## src/rtl/fastinput_frame_sequencer_if.sv

```systemverilog
// Signal bundle between the fast-input frame sequencer and the UART RX/TX, the
// channel counters and the status consumers around it.
interface fastinput_frame_sequencer_if #(
    parameter int NUM_CH = 4
);
    logic [7:0]            rx_data;
    logic                  rx_done;
    logic [32*NUM_CH-1:0]  ch_data;
    logic                  tx_done;
    logic                  tx_start;
    logic [7:0]            tx_data;
    logic                  clr_req;
    logic                  busy;
    logic                  frame_done;
    logic                  timeout_err;

    // master is the sequencer; slave is the surrounding RX/TX/counter logic
    modport master (
        input  rx_data, rx_done, ch_data, tx_done,
        output tx_start, tx_data, clr_req, busy, frame_done, timeout_err
    );

    modport slave (
        output rx_data, rx_done, ch_data, tx_done,
        input  tx_start, tx_data, clr_req, busy, frame_done, timeout_err
    );
endinterface

```

## src/rtl/fastinput_frame_sequencer.sv

```systemverilog
// Request-driven response framer: snapshots all channel counters on a read command and
// walks the frame one byte at a time through the UART transmitter's start/done handshake.
module fastinput_frame_sequencer #(
    parameter int         NUM_CH       = 4,
    parameter logic [7:0] HDR_BYTE     = 8'h06,
    parameter logic [7:0] CMD_READ     = 8'h05,
    parameter logic [7:0] CMD_READ_CLR = 8'h0A,
    parameter int         TIMEOUT_CYC  = 50000
) (
    input  logic                        clk,
    input  logic                        rst,
    fastinput_frame_sequencer_if.master bus
);
    localparam int FRAME_LEN = 4 * NUM_CH + 3;
    localparam int IW        = $clog2(FRAME_LEN);
    localparam int TW        = $clog2(TIMEOUT_CYC);

    localparam logic [IW-1:0] IDX_LAST   = IW'(FRAME_LEN - 1);
    localparam logic [TW-1:0] TIMER_LAST = TW'(TIMEOUT_CYC - 1);

    localparam logic [1:0] ST_IDLE = 2'd0;
    localparam logic [1:0] ST_LOAD = 2'd1;
    localparam logic [1:0] ST_WAIT = 2'd2;

    logic [1:0]    state_reg, state_next;
    logic [IW-1:0] idx_reg, idx_next;
    logic [TW-1:0] timer_reg, timer_next;
    logic [31:0]   snap_reg [NUM_CH];
    logic [15:0]   csum_reg, csum_next;
    logic [7:0]    tx_data_reg;
    logic          clr_req_reg, clr_req_next;
    logic          frame_done_reg, frame_done_next;
    logic          timeout_err_reg, timeout_err_next;
    logic          req_valid;
    logic          accept;
    logic          load_byte;
    logic [7:0]    frame_byte [FRAME_LEN];

    assign req_valid = bus.rx_done &&
                       ((bus.rx_data == CMD_READ) || (bus.rx_data == CMD_READ_CLR));

    // The frame_done cycle already reads as idle, but a request landing there is dropped.
    assign accept = (state_reg == ST_IDLE) && req_valid && !frame_done_reg;

    // Only the low 16 bits of the 32-bit channel sum are transmitted, so the
    // low halves alone are enough.
    always_comb begin
        csum_next = '0;
        for (int i = 0; i < NUM_CH; i++) begin
            csum_next = csum_next + snap_reg[i][15:0];
        end
    end

    assign frame_byte[0]           = HDR_BYTE;
    assign frame_byte[FRAME_LEN-2] = csum_reg[7:0];
    assign frame_byte[FRAME_LEN-1] = csum_reg[15:8];

    genvar gi, gb;
    generate
        for (gi = 0; gi < NUM_CH; gi++) begin : g_ch
            for (gb = 0; gb < 4; gb++) begin : g_byte
                assign frame_byte[1 + 4*gi + gb] = snap_reg[gi][8*gb +: 8];
            end
        end
    endgenerate

    always_comb begin
        state_next       = state_reg;
        idx_next         = idx_reg;
        timer_next       = timer_reg;
        load_byte        = 1'b0;
        clr_req_next     = 1'b0;
        frame_done_next  = 1'b0;
        timeout_err_next = 1'b0;
        case (state_reg)
            ST_IDLE: begin
                if (accept) begin
                    state_next   = ST_LOAD;
                    idx_next     = '0;
                    timer_next   = '0;
                    load_byte    = 1'b1;
                    clr_req_next = (bus.rx_data == CMD_READ_CLR);
                end
            end
            ST_LOAD: begin
                state_next = ST_WAIT;
                timer_next = timer_reg + 1'b1;
            end
            ST_WAIT: begin
                timer_next = timer_reg + 1'b1;
                // tx_done takes priority over a timeout expiring in the same cycle
                if (bus.tx_done) begin
                    if (idx_reg == IDX_LAST) begin
                        state_next      = ST_IDLE;
                        frame_done_next = 1'b1;
                    end else begin
                        state_next = ST_LOAD;
                        idx_next   = idx_reg + 1'b1;
                        timer_next = '0;
                        load_byte  = 1'b1;
                    end
                end else if (timer_reg == TIMER_LAST) begin
                    state_next       = ST_IDLE;
                    timeout_err_next = 1'b1;
                end
            end
            default: begin
                state_next = ST_IDLE;
            end
        endcase
    end

    // timer_reg counts cycles since the byte's tx_start, so the terminal WAIT
    // cycle is TIMEOUT_CYC-1 cycles after it and timeout_err lands at TIMEOUT_CYC.
    always_ff @(posedge clk) begin
        if (rst) begin
            state_reg       <= ST_IDLE;
            idx_reg         <= '0;
            timer_reg       <= '0;
            csum_reg        <= '0;
            tx_data_reg     <= '0;
            clr_req_reg     <= 1'b0;
            frame_done_reg  <= 1'b0;
            timeout_err_reg <= 1'b0;
            for (int i = 0; i < NUM_CH; i++) begin
                snap_reg[i] <= '0;
            end
        end else begin
            state_reg       <= state_next;
            idx_reg         <= idx_next;
            timer_reg       <= timer_next;
            csum_reg        <= csum_next;
            clr_req_reg     <= clr_req_next;
            frame_done_reg  <= frame_done_next;
            timeout_err_reg <= timeout_err_next;
            if (load_byte) begin
                tx_data_reg <= frame_byte[idx_next];
            end
            if (accept) begin
                for (int i = 0; i < NUM_CH; i++) begin
                    snap_reg[i] <= bus.ch_data[32*i +: 32];
                end
            end
        end
    end

    assign bus.tx_start    = (state_reg == ST_LOAD);
    assign bus.tx_data     = tx_data_reg;
    assign bus.clr_req     = clr_req_reg;
    assign bus.busy        = (state_reg != ST_IDLE);
    assign bus.frame_done  = frame_done_reg;
    assign bus.timeout_err = timeout_err_reg;
endmodule

```

## src/flat_wrapper.sv

```systemverilog
// flat-port wrapper written by rule: the top's interface ports become plain ports
module fastinput_frame_sequencer_flat 
#(
    parameter int         NUM_CH       = 4,
    parameter logic [7:0] HDR_BYTE     = 8'h06,
    parameter logic [7:0] CMD_READ     = 8'h05,
    parameter logic [7:0] CMD_READ_CLR = 8'h0A,
    parameter int         TIMEOUT_CYC  = 50000
)
  (clk, rst, bus_rx_data, bus_rx_done, bus_ch_data, bus_tx_done, bus_tx_start, bus_tx_data, bus_clr_req, bus_busy, bus_frame_done, bus_timeout_err);
  fastinput_frame_sequencer_if #(.NUM_CH(NUM_CH)) bus_i ();
  input  logic clk;
  input  logic rst;
  input wire logic [$bits(bus_i.rx_data)-1:0] bus_rx_data;
  input wire logic [$bits(bus_i.rx_done)-1:0] bus_rx_done;
  input wire logic [$bits(bus_i.ch_data)-1:0] bus_ch_data;
  input wire logic [$bits(bus_i.tx_done)-1:0] bus_tx_done;
  output wire logic [$bits(bus_i.tx_start)-1:0] bus_tx_start;
  output wire logic [$bits(bus_i.tx_data)-1:0] bus_tx_data;
  output wire logic [$bits(bus_i.clr_req)-1:0] bus_clr_req;
  output wire logic [$bits(bus_i.busy)-1:0] bus_busy;
  output wire logic [$bits(bus_i.frame_done)-1:0] bus_frame_done;
  output wire logic [$bits(bus_i.timeout_err)-1:0] bus_timeout_err;
  assign bus_i.rx_data = bus_rx_data;
  assign bus_i.rx_done = bus_rx_done;
  assign bus_i.ch_data = bus_ch_data;
  assign bus_i.tx_done = bus_tx_done;
  assign bus_tx_start = bus_i.tx_start;
  assign bus_tx_data = bus_i.tx_data;
  assign bus_clr_req = bus_i.clr_req;
  assign bus_busy = bus_i.busy;
  assign bus_frame_done = bus_i.frame_done;
  assign bus_timeout_err = bus_i.timeout_err;
  fastinput_frame_sequencer #(.NUM_CH(NUM_CH), .HDR_BYTE(HDR_BYTE), .CMD_READ(CMD_READ), .CMD_READ_CLR(CMD_READ_CLR), .TIMEOUT_CYC(TIMEOUT_CYC)) u_core (.clk(clk), .rst(rst), .bus(bus_i));
endmodule
```

## config.mk

```make
export PLATFORM = asap7
export DESIGN_NAME = fastinput_frame_sequencer_flat
export DESIGN_NICKNAME = d
export VERILOG_FILES = /design/src/rtl/fastinput_frame_sequencer_if.sv /design/src/rtl/fastinput_frame_sequencer.sv /design/src/flat_wrapper.sv
export SDC_FILE = /design/constraint.sdc
export NUM_CORES = 1
export LEC_CHECK = 0
export BUFFER_PORTS_ARGS = -buffer_cell BUFx4_ASAP7_75t_R
export CAP_MARGIN = 30
export CORE_MARGIN = 1.5
export CORE_UTILIZATION = 45
export CORNER = TC
export DETAILED_ROUTE_END_ITERATION = 8
export PLACE_DENSITY_LB_ADDON = 0.3
export SLEW_MARGIN = 10
export SYNTH_ARGS = -nofsm -noshare
export SYNTH_HDL_FRONTEND = slang
export SYNTH_SLANG_ARGS = --single-unit
```

## constraint.sdc

```tcl
# times in ps, capacitances in fF
create_clock -name clk -period 990 [get_ports clk]
set_input_delay 198 -clock clk [delete_from_list [all_inputs] [get_ports clk]]
set_output_delay 198 -clock clk [all_outputs]
set_load 1 [all_outputs]
```

==> flow_summary.yaml, run 1 <==
run_status:
  status: "complete, no violations"
finish:
  drive_gt1_frac: 0.469
  final_cell_mix: "DFFHQNx1, OA211x2, BUFx4"
  syn2layout_area_growth_pct: 14.0
  layout.nets: 1387
  diodes: 0
  largest_reg_flops: 128
  layout_commonest_cell: "DFFHQNx1"
  final_area_sq_um: 168
timing:
  tightest_slew_ps: 259
  rsz0062_at_grt: "no"
  fin_skew_ps: 6.52
  slew_headroom: 0.191
  hold_viol: 0
  max_freq_mhz: 1510
  finalCritPeriodShare: 0.668
  final.setup.tns_ps: 0
  slew_violations: 0
  setup_viol: 0
  min_period_ps: 661
clocking:
  ctsHtreeMaxLevel: 4
  hold_buffers: 0
  postCtsSetupBuffers: 0
  clkSinkCount: 178
  clk_pin_slew_ps: 17
  ctsResizeCount: 0
  cts_buffers: 17
  clockBufferDepth: 2
  clk_latency_ps: 89
  cts_tree: "done"
  cts_root_buf: "BUFx4"
floorplan:
  coreArea_sq_um: 322
  rows: 66
  start_util: 0.458
  die_y_microns: 21.1
  die_w_microns: 21.1
  io_pins: 153
  die_area_sq_um: 446
yosys:
  yosysSeqAreaShare: 0.352
  yosysWarningCount: 1
  avgSynthCellArea_sq_um: 0.131
  synth.distinct_cells: 39
  syn_inst: 1125
  ys_seq_elements: 178
  syn_area_sq_um: 148
  synth_fp_nets: 1295
place:
  gp_congestion: 0.587
  place_hpwl_microns: 2750
  dpl_cell_area_sq_um: 161
  numPortBuffers: 152
global_route:
  gr-total-overflow: 0
  grt_max_degree: 147
  grt_pass1_vias: 9577
  grt_pass1_wl_microns: 5410
  grt_use_total: 0.0965
drt:
  wl_per_cell_microns: 2.67
  viasPerCell: 7.83
  drt_iter0_markers: 323
  drcViolationCount: 0
  drtAntennaViolNets: 0
  wirelength_m2_microns: 1360
  drtPass1Iterations: 4
  dr_wl_m4_microns: 378
  vias: 10700
  dr_wl_m3_microns: 1760
  wl_microns: 3630
min_path:
  min-delay-start: "u_core.timer_reg[3]"
  hold_path.class: "register to register"
critical_path:
  rr_startpoint: "u_core.state_reg[1]"
  worstPathRequired_ps: 1055
  critical_path_class: "input pin to register"
  startpoint_type: "input pin"
  crit_path_end_kind: "register"
  cp-startpoint: "bus_rx_data[5]"
  cp_max_fo: 34
  worstPathArrival_ps: 726
power:
  vdd_ir_drop_max_mv: 1.13
  powerDensity_mw_per_mm2: 2610
  leakagePower_nw: 179
flow_run:
  cap_viol_max_count: 0
==> worst paths after layout <==
check / endpoint / slack [ps] / cells past startpoint
worst max-delay path: u_core.bus.tx_data[7] / 329 / 11
worst min-delay path: u_core.timer_reg[3] / 67 / 2
worst max register to register: u_core.bus.tx_data[7] / 383 / 10
worst min register to register: u_core.timer_reg[3] / 67 / 2
==> metrics by stage <==
step | cells | hold WS [ps] | worst slack, ps | util | total power, mW
2_1_floorplan | 1125 | 58.9 | 469 | - | 0.232
3_3_place_gp | 1328 | 66.6 | 267 | 0.499 | 0.248
3_5_place_dp | 1328 | 65.6 | 259 | 0.499 | 0.248
4_1_cts | 1359 | 66.9 | 347 | 0.519 | 0.439
5_1_grt | 1361 | 69.7 | 324 | 0.522 | 0.446
6_report | 1361 | 67.1 | 329 | 0.522 | 0.438
==> layout make-up <==
cell class / count / area [sq um]
fill: 1610 / 154
multi-input combinational: 740 / 83.6
sequential: 178 / 51.9
timing repair buffer: 161 / 17.0
inverter: 119 / 5.25
clock buffer: 22 / 4.86
tap: 132 / 3.85
clock inverter: 9 / 1.75
==> power by group <==
part	total, mW	internal [mW]	switching, mW
combinational	0.0259	0.0166	0.00913
clock	0.197	0.109	0.0884
sequential	0.215	0.214	0.000753
total	0.438	0.340	0.0983
==> synth_stat cells, drive strengths merged <==
cell type	number	area share
OR4	8	0.0055
AOI21	14	0.011
AND2	42	0.025
OA221	1	0.0016
AND4	12	0.0083
FA	30	0.041
OA33	1	0.00099
AO221	17	0.017
AOI221	5	0.0069
AO211	15	0.024
NOR2	9	0.0053
INV	119	0.035
OA211	166	0.13
NAND2	98	0.059
AO21	48	0.028
AO32	1	0.00079
OAI22	1	0.00099
DFFHQN	178	0.35
AOI22	2	0.0020
OAI21	9	0.0071
OR5	1	0.00079
AO22	4	0.0037
OA21	24	0.017
AND3	57	0.034
BUF	88	0.047
AO31	4	0.0063
OR3	36	0.021
XNOR2	23	0.025
OA22	10	0.0099
MAJ	9	0.0080
XOR2	10	0.011
OR2	75	0.044
AOI211	8	0.0095
==> per-layer routing <==
layer,vias up,share of wire,GRT usage
M1,4040,-,-
M2,5821,0.37,0.217
M3,671,0.48,0.192
M4,122,0.10,0.0318
M5,2,0.036,0.0287
M6,0,0,0
M7,-,0,0
==> kinds of logic after synthesis <==
kind of cell	synth area share
fa+ha+maj	0.0495
flops	0.352
simple gates	0.203
buf+inv	0.0820
xor+xnor	0.0359
compound gates	0.278
==> worst max-delay path: stages <==
cell and delay, ps:
BUFx4 23, INVx1 8, AND4x1 42, AO32x1 109, OAI21x1 127, BUFx3 68, AO221x1 35, OA211x2 36
OR3x1 30, AO21x1 23, AOI221x1 16
Power figures use the tool's default switching activity.
==> run 2: changes to the inputs <==
clock period = 565 ps   (was 990 ps; I/O delays follow)
==> flow_summary.yaml, run 2 (synthesized netlist as in run 1, its figures left out) <==
clocking:
  ctsHtreeMaxLevel: 4
  clk_pin_slew_ps: 17
  ctsResizeCount: 0
  cts_buffers: 17
  clockBufferDepth: 2
  clkSinkCount: 178
  cts_tree: "done"
  cts_root_buf: "BUFx4"
  clk_latency_ps: 88
critical_path:
  max_stage_delay_ps: 78
  slowest_stage: "FAx1"
  path_delay_family: "adder cells"
  critical_path_class: "register to register"
  worstPathArrival_ps: 604
  worstPathRequired_ps: 638
  startpoint_type: "register"
  crit_path_end_kind: "register"
  path_buf_inv: 3
  cp-startpoint: "u_core.snap_reg[3][2]"
  cp_max_fo: 3
  rr_startpoint: "u_core.snap_reg[3][2]"
  worstPathCellList: "INVx1 > FAx1 > FAx1 > INVx1 > FAx1 > INVx1 > MAJx2 > OA221x2 > AO211x2 > AO22x1 > AO21x1 > AND2x2 > XNOR2x2 > AND2x2"
floorplan:
  io_pins: 153
  die_y_microns: 21.1
  die_w_microns: 21.1
  start_util: 0.458
  coreArea_sq_um: 322
  rows: 66
  die_area_sq_um: 446
drt:
  wl_microns: 3570
  viasPerCell: 7.80
  drtAntennaViolNets: 0
  dr_wl_m3_microns: 1730
  wirelength_m2_microns: 1350
  vias: 10700
  drcViolationCount: 0
  dr_wl_m4_microns: 361
  drt_iter0_markers: 361
  drtPass1Iterations: 4
  dr.max_layer_used: "M5"
  wl_per_cell_microns: 2.60
finish:
  final_cell_mix: "DFFHQNx1, OA211x2, BUFx4"
  syn2layout_area_growth_pct: 13.4
  largest_reg_flops: 128
  final_area_sq_um: 167
  layout.nets: 1398
  layout_commonest_cell: "DFFHQNx1"
  fillers: 1652
  diodes: 0
  drive_gt1_frac: 0.474
run_status:
  status: "finished, violations left"
  violations: "max-slew violations"
timing:
  hold_viol: 0
  fin_skew_ps: 6.38
  max_freq_mhz: 1880
  final.setup.tns_ps: 0
  tightest_slew_ps: 327
  rsz0062_at_grt: "no"
  finalCritPeriodShare: 0.940
  min_period_ps: 531
  slew_headroom: -0.0207
  setup_viol: 0
  slew_violations: 38
flow_run:
  cap_viol_max_count: 0
global_route:
  grt_use_total: 0.0950
  grt_pass1_wl_microns: 5360
  grt_max_degree: 148
  gr-total-overflow: 0
  grt_pass1_vias: 9543
power:
  vdd_ir_drop_max_mv: 2.38
  powerDensity_mw_per_mm2: 4400
  leakagePower_nw: 178
min_path:
  hold_path.class: "input pin to register"
  min-delay-start: "rst"
place:
  numPortBuffers: 152
  place_hpwl_microns: 2780
  gp_congestion: 0.582
  dpl_cell_area_sq_um: 162
[run 2: cell types whose count changed in the layout (fill, tap and decap cells not counted), sizes merged]
cell and change:
CKINVDC -3, INV +2, BUF +12
[run 2: report_power, final]
group | switching [mW] | internal [mW] | leakage, nW
sequential | 0.00127 | 0.376 | 38.9
clock | 0.147 | 0.167 | 7.45
combinational | 0.0160 | 0.0289 | 132
[run 2: area by class of cell]
cell class / instances / area (sq um) / share of cell area
inverter: 119 / 5.25 / 0.0314
timing repair buffer: 172 / 17.4 / 0.104
clock inverter: 8 / 1.01 / 0.00601
multi-input combinational: 740 / 83.6 / 0.499
tap: 132 / 3.85 / 0.0230
sequential: 178 / 51.9 / 0.310
clock buffer: 23 / 4.39 / 0.0262
[run 2: stage by stage]
stage	util	setup WS (ps)	cells	power (mW)	hold WS [ps]
final	0.519	33.9	1372	0.736	59.5
after global routing	0.519	9.81	1372	0.749	54.3
after CTS	0.519	17.2	1371	0.738	55.7
after detailed placement	0.502	16.1	1340	0.435	64.8
after global placement	0.502	22.9	1340	0.435	64.0
after floorplan	-	44.3	1125	0.407	58.9
[run 2: path summary, 6_finish.rpt]
path              cells after the start  slack (ps)               endpoint
setup / recovery                     14          34    u_core.csum_reg[13]
hold / removal                        2          60   u_core.timer_reg[14]
setup reg to reg                     14          34    u_core.csum_reg[13]
hold reg to reg                       1          65  u_core.bus.tx_data[5]
[run 2: what timing repair did]
action,4_1_cts,5_1_grt
hold buffers,0,0
endpoints found under the hold margin,0,0
setup buffers,0,1
endpoints found under the setup margin,0,3
[run 2: layer usage]
metal  global-route usage  vias up
M4                 0.0291      114
M6                      0        0
M5                 0.0261        0
M7                      0        -
M2                  0.217     5845
M3                  0.189      675
M1                      -     4061
==> run 3: changes to the inputs <==
clock period = 600 ps   (was 565 ps; I/O delays follow)
==> flow_summary.yaml, run 3 (synthesized netlist as in run 1, its figures left out) <==
run_status:
  status: "complete, no violations"
clocking:
  clockBufferDepth: 2
  clk_latency_ps: 90
  hold_buffers: 0
  clk_pin_slew_ps: 20
  cts_root_buf: "BUFx4"
  postCtsSetupBuffers: 0
  cts_tree: "done"
  ctsHtreeMaxLevel: 4
  ctsResizeCount: 0
  clkSinkCount: 178
  cts_buffers: 17
power:
  power.total_mw: 0.697
  vdd_ir_drop_max_mv: 1.77
  powerDensity_mw_per_mm2: 4140
  leakagePower_nw: 178
drt:
  wl_per_cell_microns: 2.59
  drt_iter0_markers: 412
  vias: 10500
  drtAntennaViolNets: 0
  wirelength_m2_microns: 1330
  drcViolationCount: 0
  dr_wl_m4_microns: 372
  dr_wl_m3_microns: 1700
  drtPass1Iterations: 4
  viasPerCell: 7.70
  wl_microns: 3550
timing:
  layout_setup_ws_ps: 47.6
  hold_viol: 0
  max_freq_mhz: 1810
  finalCritPeriodShare: 0.921
  setup_viol: 0
  rsz0062_at_grt: "no"
  final.setup.tns_ps: 0
  slew_headroom: 0.347
  tightest_slew_ps: 209
  min_period_ps: 552
  holdWs_ps: 61.3
  fin_skew_ps: 8.34
  slew_violations: 0
global_route:
  grt_pass1_vias: 9593
  grt_pass1_wl_microns: 5360
  grt_use_total: 0.0951
  grt_max_degree: 92
  gr-total-overflow: 0
finish:
  fillers: 1606
  layout_commonest_cell: "DFFHQNx1"
  largest_reg_flops: 128
  final_util: 0.522
  drive_gt1_frac: 0.473
  layout.nets: 1394
  seq_area_sq_um: 51.9
  layoutNonFillerInstCount: 1369
  final_cell_mix: "DFFHQNx1, OA211x2, BUFx4"
  multiInputGateArea_sq_um: 83.6
  final_area_sq_um: 168
  diodes: 0
  syn2layout_area_growth_pct: 14.1
floorplan:
  start_util: 0.458
  die_y_microns: 21.1
  coreArea_sq_um: 322
  die_w_microns: 21.1
  rows: 66
  die_area_sq_um: 446
  io_pins: 153
critical_path:
  cp_max_fo: 3
  crit_path_end_kind: "register"
  critical_path_class: "register to register"
  worstPathRequired_ps: 673
  startpoint_type: "register"
  slowest_stage: "FAx1"
  worstPathCellList: "INVx1 > FAx1 > FAx1 > INVx1 > FAx1 > INVx1 > MAJx2 > OA221x2 > AO211x2 > AO22x1 > AO21x1 > AND2x2 > XNOR2x2 > AND2x2"
  worstPathArrival_ps: 625
  max_stage_delay_ps: 91
flow_run:
  cap_viol_max_count: 0
min_path:
  hold_path.class: "register to register"
place:
  dp_slack_ps: 49.4
  dpl_cell_area_sq_um: 162
  place_hpwl_microns: 2740
  gp_congestion: 0.578
  dp.cells: 1337
  numPortBuffers: 152
## run 3: cell types whose count changed in the layout (fill, tap and decap cells not counted)
cell          before  now
BUFx3             18   11
BUFx6f             1    5
CKINVDCx6p67       0    3
BUFx10            18   16
BUFx4f             2    0
CKINVDCx5p33       1    3
BUFx2              2    1
INVx3              3    4
INVx6              2    1
## run 3: worst paths after layout
path	slack (ps)	depth (start not counted)	start	to
setup / recovery	48	14	u_core.snap_reg[3][2]	u_core.csum_reg[13]
hold / removal	61	1	u_core.bus.tx_data[5]	u_core.bus.tx_data[5]
setup reg to reg	48	14	u_core.snap_reg[3][2]	u_core.csum_reg[13]
hold reg to reg	61	1	u_core.bus.tx_data[5]	u_core.bus.tx_data[5]
## run 3: layer usage
| layer | GRT usage | share of wire |
|---|---|---|
| M2 | 0.215 | 0.37 |
| M3 | 0.187 | 0.48 |
| M4 | 0.0322 | 0.10 |
| M5 | 0.0299 | 0.040 |
| M6 | 0 | 0 |
| M7 | 0 | 0 |
## run 3: worst max-delay path, delay by kind of cell, from the launching register on
kind | cells | cell delay (ps)
buf+inv | 3 | 68
flops | 1 | 55
compound gates | 4 | 113
simple gates | 2 | 39
fa+ha+maj | 4 | 233
xor+xnor | 1 | 27
## run 3: report_power, final
part | internal [mW] | leakage, nW | switching, mW
Combinational | 0.0271 | 132 | 0.0149
Sequential | 0.353 | 38.9 | 0.00118
Clock | 0.149 | 7.54 | 0.151
## run 3: final cells by class
cell class                      instances  area share
Multi-Input combinational cell        740       0.496
Sequential cell                       178       0.308
Timing Repair Buffer                  168       0.102
Inverter                              119      0.0312
Clock buffer                           19      0.0230
Tap cell                              132      0.0229
Clock inverter                         13      0.0158
